`src/rtl/decoder_onehot_scan.sv`:
```
// Registered SEL_W-to-2**SEL_W one-hot decoder with active-low enable.
// DIRECT mode loads the index via valid/ready; SCAN mode steps through every position with a programmable dwell.
module decoder_onehot_scan #(
    parameter int SEL_W   = 2,
    parameter int DWELL_W = 8
) (
    input  logic                  clk_in,
    input  logic                  rst_n_in,
    input  logic                  en_in,
    input  logic                  mode_in,
    input  logic [SEL_W-1:0]      sel_in,
    input  logic                  sel_valid_in,
    output logic                  sel_ready_out,
    input  logic [DWELL_W-1:0]    dwell_in,
    output logic [2**SEL_W-1:0]   out,
    output logic [SEL_W-1:0]      idx_out,
    output logic                  wrap_out
);

    typedef enum logic [1:0] {
        IDLE,
        DIRECT,
        SCAN
    } state_t;

    state_t               state;
    state_t               next_state;
    logic [DWELL_W-1:0]   cnt;
    logic [DWELL_W-1:0]   next_cnt;
    logic [SEL_W-1:0]     next_idx;
    logic [2**SEL_W-1:0]  next_out;
    logic                 next_wrap;
    logic                 scan_step;

    always_comb begin
        sel_ready_out = (state == DIRECT);
    end

    always_comb begin
        next_state = IDLE;
        next_idx   = idx_out;
        next_cnt   = '0;
        next_wrap  = 1'b0;
        next_out   = '0;
        // >= rather than == so a shrinking dwell_in steps at the next edge instead of waiting for counter wrap
        scan_step  = (state == SCAN) && (cnt >= dwell_in);

        if (!rst_n_in) begin
            next_state = IDLE;
            next_idx   = '0;
        end else if (en_in) begin
            next_state = IDLE;
        end else begin
            next_state = mode_in ? SCAN : DIRECT;
            if (state == DIRECT && sel_valid_in) begin
                next_idx = sel_in;
            end else if (scan_step) begin
                next_idx  = idx_out + 1'b1;
                next_wrap = (idx_out == '1);
            end
            if (next_state == SCAN && state == SCAN && !scan_step) begin
                next_cnt = cnt + 1'b1;
            end
        end

        if (next_state != IDLE) begin
            next_out[next_idx] = 1'b1;
        end
    end

    always_ff @(posedge clk_in) begin
        state    <= next_state;
        idx_out  <= next_idx;
        cnt      <= next_cnt;
        wrap_out <= next_wrap;
        out      <= next_out;
    end

endmodule
```
`config.mk`:
```
export PLATFORM = ihp-sg13g2
export DESIGN_NAME = decoder_onehot_scan
export DESIGN_NICKNAME = d
export VERILOG_FILES = /design/src/rtl/decoder_onehot_scan.sv
export SDC_FILE = /design/constraint.sdc
export NUM_CORES = 1
export LEC_CHECK = 0
export BUFFER_PORTS_ARGS = -buffer_cell sg13g2_buf_2
export CAP_MARGIN = 20
export CORE_AREA = 22 22 85 88
export CTS_CLUSTER_SIZE = 4
export DETAILED_ROUTE_END_ITERATION = 7
export DIE_AREA = 0 0 107 110
export PLACE_DENSITY = 0.69
export SETUP_SLACK_MARGIN = 0.05
export SLEW_MARGIN = 20
export SYNTH_ARGS = -nofsm -noshare
export SYNTH_HDL_FRONTEND = slang
export SYNTH_SLANG_ARGS = --single-unit
```
`constraint.sdc`:
```
create_clock -name clk_in -period 3.1 [get_ports clk_in]
set_input_delay 0.62 -clock clk_in [delete_from_list [all_inputs] [get_ports clk_in]]
set_output_delay 0.62 -clock clk_in [all_outputs]
set_load 0.02 [all_outputs]
```
==> impl_metrics.ini, run 1 <==
[run_status]
outcome = complete, no violations

[detailed_routing]
final_wirelength_mm = 3.23
total_number_of_vias = 811
ant_nets = 0
wl_per_cell_um = 20.4
drcViolationCount = 0
post_drt_via_cell_ratio = 5.13
drt_pass1_iterations = 4
first_iter_violations = 35

[critical_path]
worst_ep_required_time_ps = 3160
crit_path_start_kind = input pin
timing.critical_path.cells = buf_2, nor2b_2, o21ai_1, a221oi_1, or3_2, a221oi_1, nor3_1
cp_common_cell = sg13g2_a221oi_1
crit_fanout = 8
crit_type = input pin to flop
endpoint_kind = flop
max_stage_delay_ps = 450
critical_path.slowest_cell = sg13g2_a221oi_1
arrival_ps = 1760

[global_routing]
antenna_violations_before_repair = 0
grt_start_max_net_pins = 9
first_pass_grt_wire_length_mm = 5.16
globalRouteTotalUtil_pct = 4.15
grt-ovfl-total = 0
grt_pass1_vias = 837

[die]
placeableCoreArea_mm2 = 0.00404
die-height_um = 110
die_w_um = 107
start_util_pct = 44.4
die_area_mm2 = 0.0118
well_tap_count = 0
io-pin-count = 23
placement_rows = 17

[timing]
relSlewSlack_pct = 78.5
totalNegativeSetupSlack_ps = 0
setup-violations-final = 0
period_needed_ps = 1710
rsz0062_at_grt = no
timing.hold.ws_ps = 333
worst-slew-pin-transition_ps = 539
finalHoldViolations = 0
postLayoutSetupSlackWorst_ps = 1390
max_fanout_violation_count = 0
skew_ps = 8.41
layout_worst_path_cycle_share_pct = 55.0
fmax_ghz = 0.586
final-max-slew-violation-count = 0

[clock_tree]
cts.sinks = 17
cts.reportedPaths.clkPinSlew_ps = 60
holdBufCountCts = 0
post_cts_resized = 0
worst_skew_pair.late_latency_ps = 190
cts.repair_timing.setup_buffer_count = 0
ctsRootBufferMaster = sg13g2_buf_2
clock_tree_from_tritoncts = done
htree_levels = 2
cts_buffers = 5
clock_tree.buffer_depth = 2

[hold_path]
holdCritPathClass = flop to flop

[place]
place_hpwl_mm = 2.60
gpl.final_weighted_congestion = 0.484
place.port_buffers = 22
preCtsSetupSlack_ps = 1180

[power_and_ir_drop]
power.density_mw_per_mm2 = 190
irDropWorstVdd_mv = 1.05
power.leakage_nw = 120

[layout]
fillCellCount = 259
syn_to_final_growth_pct = 20.2
share_of_final_layout_standard_cells_stronger_than_drive_strength_1_pct = 20.3
ant_diodes = 0
layout.nets = 172

[synthesis]
synthesized_area_mm2 = 0.00179
ys_top_cells_by_area = sg13g2_dfrbpq_1 (46%), sg13g2_nor3_1 (5.6%), sg13g2_a221oi_1 (4.0%)
netlist.area_leader.share_pct = 46.5
postSynthAreaPerCell_um2 = 15.7
ys_types = 26
synth.yosys.warnings = 1
synth.yosys.seq_area_share_pct = 46.5
synthCells = 114
ys_ff_latch = 17
post-synth-top-area-cell = sg13g2_dfrbpq_1

[flow_run]
drv.max_cap_violation_count = 0
==> power by group <==
| group | switching, mW | internal, mW | total [mW] |
|---|---|---|---|
| Combinational | 0.0134 | 0.0131 | 0.0264 |
| Clock | 0.0499 | 0.0349 | 0.0849 |
| Sequential | 0.000727 | 0.298 | 0.298 |
| Total | 0.0640 | 0.346 | 0.410 |
==> area by class of cell <==
type	count	area (um2)	area share [%]
Timing Repair Buffer	22	200	9.26
Tie cell	17	123	5.72
Clock inverter	3	16.3	0.758
Inverter	10	54.4	2.53
Clock buffer	5	45.4	2.10
Multi-Input combinational cell	84	884	41.0
Sequential cell	17	833	38.6
==> layout by cell type, fill, tap and decap left out, drive strengths merged, types with 5 or more instances in the layout <==
| cell | instances |
|---|---|
| inv | 13 |
| nand2 | 6 |
| a221oi | 5 |
| nor2 | 9 |
| tiehi | 17 |
| nor2b | 10 |
| nor3 | 11 |
| buf | 27 |
| dfrbpq | 17 |
| nand2b | 8 |
==> critical path: cells and delay by family <==
family                 cells  cell delay (ps)
AOI/OAI and AO/OA          3              680
and+or+nand+nor            3              410
buffers and inverters      1               60
==> cells by family after synthesis <==
logic type / Yosys count / share of synthesized area, %
simple gates: 59 / 30.1
flops: 17 / 46.5
compound gates: 13 / 8.50
buf+inv: 12 / 3.85
xor+xnor: 8 / 6.48
mux: 4 / 4.25
other cells: 1 / 0.405
==> stage by stage <==
| stage | std cells | cell area [um2] | utilization [%] | total power [mW] |
|---|---|---|---|---|
| 6_report | 158 | 2160 | 53.3 | 0.410 |
| 2_1_floorplan | 130 | 1910 | - | 0.318 |
| 3_5_place_dp | 150 | 2090 | 51.8 | 0.329 |
| 5_1_grt | 158 | 2160 | 53.3 | 0.423 |
| 4_1_cts | 158 | 2160 | 53.3 | 0.412 |
| 3_3_place_gp | 150 | 2090 | 51.8 | 0.328 |
==> Yosys cell counts <==
cell type / count
sg13g2_and2_1: 4
sg13g2_nor2_1: 9
sg13g2_tiehi: 1
sg13g2_a221oi_1: 5
sg13g2_a21oi_1: 2
sg13g2_nor4_1: 1
sg13g2_o21ai_1: 4
sg13g2_and4_1: 1
sg13g2_inv_1: 10
sg13g2_mux2_2: 2
sg13g2_or3_2: 1
sg13g2_nand3b_1: 1
sg13g2_nand2b_1: 8
sg13g2_and3_1: 2
sg13g2_nand2_1: 6
sg13g2_dfrbpq_1: 17
sg13g2_nor3_1: 11
sg13g2_or2_1: 2
sg13g2_mux2_1: 2
sg13g2_xor2_1: 4
sg13g2_a21o_1: 2
sg13g2_nor2b_1: 8
sg13g2_nor2b_2: 2
sg13g2_buf_1: 2
sg13g2_xnor2_1: 4
sg13g2_nand3_1: 3
==> flip-flops by register name (all words and copies together) (netlist names) <==
signal and cells:
cnt 8, out 4, idx_out 2, state 2, wrap_out 1
==> layer usage <==
layer | global-route usage (%) | share of wire [%] | wire (um)
Metal5 | 0 | 0 | 0
Metal3 | 5.64 | 39 | 1250
Metal4 | 0 | 1.3 | 41
Metal2 | 11.6 | 60 | 1930
==> final timing paths <==
kind	to	from	slack [ps]	cells after the start
max reg2reg	out[0]	cnt[2]	1650	6
max	cnt[3]	dwell_in[0]	1390	7
min	wrap_out	idx_out[1]	330	2
min reg2reg	wrap_out	idx_out[1]	330	2
(Power assumes the default switching activity.)
==> inputs of run 2 (changes only) <==
Settings changed: ABC_AREA set to 1, PLACE_DENSITY 0.69 to 0.67.
Clock period 3.1 ns to 1.55 ns, I/O delays scaled along.
==> impl_metrics.ini, run 2 <==
[run_status]
outcome = complete, no violations

[place]
dp.cells = 152
place_hpwl_mm = 2.27
place.port_buffers = 22
gpl.final_weighted_congestion = 0.492
dpl_cell_area_mm2 = 0.00194

[global_routing]
grt_start_max_net_pins = 9
antenna_violations_before_repair = 0
grt-ovfl-total = 0
grt_pass1_vias = 795
globalRouteTotalUtil_pct = 3.68
first_pass_grt_wire_length_mm = 4.64

[synthesis]
ys_top_cells_by_area = sg13g2_dfrbpq_1 (51%), sg13g2_nor2_1 (9.0%), sg13g2_nand2_1 (7.6%)
ys_types = 21
synthesized_area_mm2 = 0.00162
netlist.area_leader.share_pct = 51.4
post-synth-top-area-cell = sg13g2_dfrbpq_1
synth.yosys.warnings = 1
synth_top_flop_cell = sg13g2_dfrbpq_1
synth_top_cells_by_count = sg13g2_nor2_1 (20), sg13g2_dfrbpq_1 (17), sg13g2_nand2_1 (17)
synthCells = 114
postSynthAreaPerCell_um2 = 14.2
ys_ff_latch = 17
synth.yosys.seq_area_share_pct = 51.4
yosysMostFrequentCell = sg13g2_nor2_1

[layout]
syn_to_final_growth_pct = 23.3
fillCellCount = 254
largest_register_ffs = 8
largest_register = cnt
layout.nets = 174
most-common-layout-cells = sg13g2_buf_2 (27), sg13g2_nor2_1 (20), sg13g2_inv_1 (19)
share_of_final_layout_standard_cells_stronger_than_drive_strength_1_pct = 23.8
post_layout_nonfiller_instances = 160
ant_diodes = 0
design_area_mm2 = 0.00200
layout_top_registers = cnt x8, out x4
layout_commonest_cell = sg13g2_buf_2

[hold_path]
holdCritPathClass = input pin to flop

[critical_path]
critical_path.slowest_cell = sg13g2_dfrbpq_1
arrival_ps = 1360
worst-path-stages = 13
r2r.worst_path.cells = 13
crit_buf_inv = 0
critPathTopFamily = simple AND/OR/NAND/NOR gates
crit_fanout = 4
worst_ep_required_time_ps = 1610
crit_path_end = out[0]
start_point_of_the_critical_path = cnt[2]
rr_startpoint = cnt[2]
crit-reg2reg-capture = out[0]
rrSetupSlack_ps = 250
endpoint_kind = flop
crit_type = flop to flop
timing.critical_path.cells = xnor2_1, nand3_1, nand2_1, nand2_2, nand2_2, nand2_2, nand2_2, nand4_1, nand2_1, nand3_1, nand2_2, nand2_2, nor2_1
cp_common_cell = sg13g2_nand2_2
crit_path_start_kind = flop
max_stage_delay_ps = 230

[clock_tree]
post_cts_resized = 0
clock_tree.buffer_depth = 2
cts.sinks = 17
htree_levels = 2
cts_buffers = 5
cts.repair_timing.setup_buffer_count = 0
worst_skew_pair.late_latency_ps = 190
ctsRootBufferMaster = sg13g2_buf_2
clock_tree_from_tritoncts = done
holdBufCountCts = 0
cts.reportedPaths.clkPinSlew_ps = 60

[timing]
fmax_ghz = 0.771
worst-slew-pin-transition_ps = 163
timing.hold.ws_ps = 245
skew_ps = 7.29
final-max-slew-violation-count = 0
setup-violations-final = 0
relSlewSlack_pct = 93.5
totalNegativeSetupSlack_ps = 0
finalHoldViolations = 0
period_needed_ps = 1300
max_fanout_violation_count = 0
rsz0062_at_grt = no
layout_worst_path_cycle_share_pct = 83.7

[power_and_ir_drop]
irDropWorstVdd_mv = 2.63
power.density_mw_per_mm2 = 407
power.leakage_nw = 134

[detailed_routing]
route.metal3.wl_mm = 1.03
ant_nets = 0
first_iter_violations = 18
wl_per_cell_um = 16.8
route.metal4.wl_um = 41
total_number_of_vias = 773
post_drt_via_cell_ratio = 4.83
detail_route.wirelength.metal2_mm = 1.62
final_wirelength_mm = 2.69
drcViolationCount = 0
drt_pass1_iterations = 4

[die]
placement_rows = 17
die_w_um = 107
start_util_pct = 40.1
placeableCoreArea_mm2 = 0.00404
die-height_um = 110
die_area_mm2 = 0.0118
well_tap_count = 0
io-pin-count = 23

[flow_run]
drv.max_cap_violation_count = 0
[run 2: changes by cell type after synthesis, moves of 3 or more]
cell             delta
sg13g2_nand2b_1     -5
sg13g2_inv_1        +6
sg13g2_nor2b_1      -6
sg13g2_nand2_2      +6
sg13g2_nor3_1       -4
sg13g2_a21oi_1      +4
sg13g2_nand2_1     +11
sg13g2_and2_1       -4
sg13g2_o21ai_1      -3
sg13g2_a221oi_1     -5
sg13g2_nor2_1      +11
sg13g2_xor2_1       -4
[run 2: routing by layer]
metal | global-route usage, % | share of wire [%] | up-vias
Metal2 | 10.3 | 60 | 324
Metal3 | 5.03 | 38 | 9
Metal5 | 0 | 0 | -
Metal4 | 0 | 1.5 | 0
Metal1 | - | - | 440
[run 2: worst min path at each step]
stage	start	to	slack, ps	depth (start not counted)
after global routing	mode_in	state[0]	220	2
after CTS	mode_in	state[0]	240	2
after global placement	cnt[0]	cnt[0]	280	1
after floorplan	cnt[0]	cnt[0]	260	1
final	mode_in	state[0]	250	2
after detailed placement	cnt[0]	cnt[0]	290	1
[run 2: cells by family after synthesis]
group / Yosys count / share of synthesized area, %
xor gates and xnor gates: 2 / 1.79
and+or+nand+nor: 65 / 33.7
AOI/OAI and AO/OA: 9 / 5.26
buffers and inverters: 20 / 7.39
other: 1 / 0.448
DFF: 17 / 51.4
[run 2: report_power, final]
group          switching [mW]  total (mW)  internal, mW
combinational          0.0261      0.0459        0.0197
sequential            0.00177       0.598         0.596
clock                   0.100       0.170        0.0699
total                   0.128       0.813         0.685
[run 2: cell type report]
| cell class | count | area, um2 | share of cell area [%] |
|---|---|---|---|
| clock buffers | 5 | 45.4 | 2.27 |
| clock inverters | 3 | 16.3 | 0.817 |
| inverters | 19 | 112 | 5.63 |
| multi-input cells | 76 | 660 | 33.1 |
| flip-flops and latches | 17 | 833 | 41.7 |
| tie cells | 17 | 123 | 6.18 |
| repair buffers | 23 | 207 | 10.4 |
[run 2: worst reg2reg max path, stage by stage, from the launching register on]
cell and delay (ps):
sg13g2_dfrbpq_1 230, sg13g2_xnor2_1 110, sg13g2_nand3_1 90, sg13g2_nand2_1 60, sg13g2_nand2_2 50, sg13g2_nand2_2 30, sg13g2_nand2_2 60, sg13g2_nand2_2 40
sg13g2_nand4_1 150, sg13g2_nand2_1 80, sg13g2_nand3_1 100, sg13g2_nand2_2 70, sg13g2_nand2_2 60, sg13g2_nor2_1 50
[run 2: per-stage QoR]
step	setup WS (ps)	util, %	power [mW]
6_report	253	49.4	0.813
5_1_grt	74.7	49.4	0.850
4_1_cts	242	49.4	0.822
3_5_place_dp	115	47.9	0.653
3_3_place_gp	165	47.9	0.651
2_1_floorplan	328	-	0.632
==> inputs of run 3 (changes only) <==
Clock period 1.55 ns to 1.1 ns, I/O delays scaled along.
==> impl_metrics.ini, run 3 (synthesis results as in run 2) <==
[run_status]
outcome = finished, violations left
violations = setup timing

[clock_tree]
cts_buffers = 5
cts.sinks = 17
ctsRootBufferMaster = sg13g2_buf_2
htree_levels = 2
worst_skew_pair.late_latency_ps = 190
clock_tree.buffer_depth = 2
clock_tree_from_tritoncts = done
cts.reportedPaths.clkPinSlew_ps = 60

[place]
place_hpwl_mm = 2.32
preCtsSetupSlack_ps = -294
gpl.final_weighted_congestion = 0.496
place.port_buffers = 22

[power_and_ir_drop]
irDropWorstVdd_mv = 2.71
p_switching_uw = 191
power.leakage_nw = 122
total_power_mw = 1.16
netSwitchingFraction_pct = 16.5
seqPwrFrac_pct = 72.6
power.share.combinational_pct = 6.2
clock_power_share_pct = 21.2
power.density_mw_per_mm2 = 521
cell_internal_pwr_uw = 969

[timing]
finalHoldViolations = 0
fmax_ghz = 0.807
max_fanout_violation_count = 0
skew_ps = 8.57
worst-slew-pin-transition_ps = 137
rsz0062_at_grt = yes
period_needed_ps = 1240
setup-violations-final = 15
postLayoutSetupSlackWorst_ps = -139
layout_worst_path_cycle_share_pct = 113
final-max-slew-violation-count = 0
relSlewSlack_pct = 94.5

[detailed_routing]
first_iter_violations = 15
post_drt_via_cell_ratio = 4.66
wl_per_cell_um = 16.1
final_wirelength_mm = 2.86
ant_nets = 0
drcViolationCount = 0
total_number_of_vias = 824
drt_pass1_iterations = 3

[global_routing]
antenna_violations_before_repair = 0
grt.metal2_usage_pct = 10.2
globalRouteTotalUtil_pct = 3.83
metal4_usage_pct = 0
grt_busiest_layer = Metal2
grt_pass1_vias = 865
grt-ovfl-total = 0
grt_start_max_net_pins = 9
metal3_usage_pct = 5.61
first_pass_grt_wire_length_mm = 4.84

[layout]
layout_top_registers = cnt x8, out x4
largest_register_ffs = 8
layout.nets = 191
ant_diodes = 0
layout_commonest_cell = sg13g2_buf_2
share_of_final_layout_standard_cells_stronger_than_drive_strength_1_pct = 33.9
largest_register = cnt
syn_to_final_growth_pct = 37.4
most-common-layout-cells = sg13g2_buf_2 (29), sg13g2_inv_1 (19), sg13g2_tiehi (17)

[die]
die-height_um = 110
well_tap_count = 0
placeableCoreArea_mm2 = 0.00404
start_util_pct = 40.1
io-pin-count = 23
placement_rows = 17
die_area_mm2 = 0.0118
die_w_um = 107

[critical_path]
timing.critical_path.cells = xnor2_1, nand3_1, nand2_1, nand2_2, nand2_2, nand2_2, nand2_2, nand4_1, buf_2, nand2_2, nand2_2, nand2_1, nand2_2, a21oi_2
worst_ep_required_time_ps = 1170
crit_path_start_kind = flop
crit_fanout = 3
max_stage_delay_ps = 210
arrival_ps = 1310
rrSetupSlack_ps = -140
critical_path.slowest_cell = sg13g2_dfrbpq_2
cp_common_cell = sg13g2_nand2_2
crit_type = flop to flop
endpoint_kind = flop

[flow_run]
drv.max_cap_violation_count = 0

[hold_path]
holdCritPathClass = input pin to flop
[run 3: cell count changes in the layout (fill, tap and decap cells not counted), sizes merged]
cell	before	now
buf	28	45
[run 3: power groups by stage]
| stage | clock, mW | sequential [mW] | combinational (mW) |
|---|---|---|---|
| floorplan | 0 | 0.858 | 0.0331 |
| global placement | 0 | 0.856 | 0.0658 |
| detailed placement | 0 | 0.856 | 0.0678 |
| CTS | 0.256 | 0.841 | 0.0711 |
| global route | 0.285 | 0.840 | 0.0796 |
| finish | 0.246 | 0.842 | 0.0720 |
[run 3: timing repair]
item / CTS / global route
setup buffers: 4 / 1
hold buffers: 0 / 0
gates cloned: 0 / 0
pin swaps: 8 / 6
resized for setup: 14 / 5
endpoints found under the setup margin: 15 / 15
[run 3: cell type report]
cell class | count | area (um2)
clock inverter | 3 | 16.3
clock buffer | 5 | 45.4
multi-input combinational | 76 | 738
tie | 17 | 123
inverter | 19 | 123
fill | 241 | 1810
sequential | 17 | 838
timing repair buffer | 40 | 341
[run 3: worst paths after layout]
check                                start       end  depth (start not counted)
worst max-delay path                cnt[2]    out[2]                         14
worst min-delay path               mode_in  state[0]                          2
worst max register to register      cnt[2]    out[2]                         14
worst min register to register  idx_out[1]  wrap_out                          2
[run 3: routing by layer]
layer,vias up,wire [um]
Metal1,476,-
Metal3,6,1150
Metal5,-,0
Metal2,342,1690
Metal4,0,16
[run 3: worst max-delay path, delay by kind of cell (launching register included)]
family,cells,cell delay [ps]
compound gates,1,60
xor+xnor,1,90
buf+inv,1,120
flops,1,210
simple gates,11,650
[run 3: metrics by stage]
step	setup TNS [ps]	hold slack, ps	util (%)	std cells	area, um2
detailed placement	-2550	314	51.1	166	2060
finish	-931	149	55.1	177	2230
global placement	-1690	316	51.1	166	2060
CTS	-1020	141	54.6	177	2210
floorplan	-33.8	260	-	130	1750
global route	-2870	132	55.1	177	2230
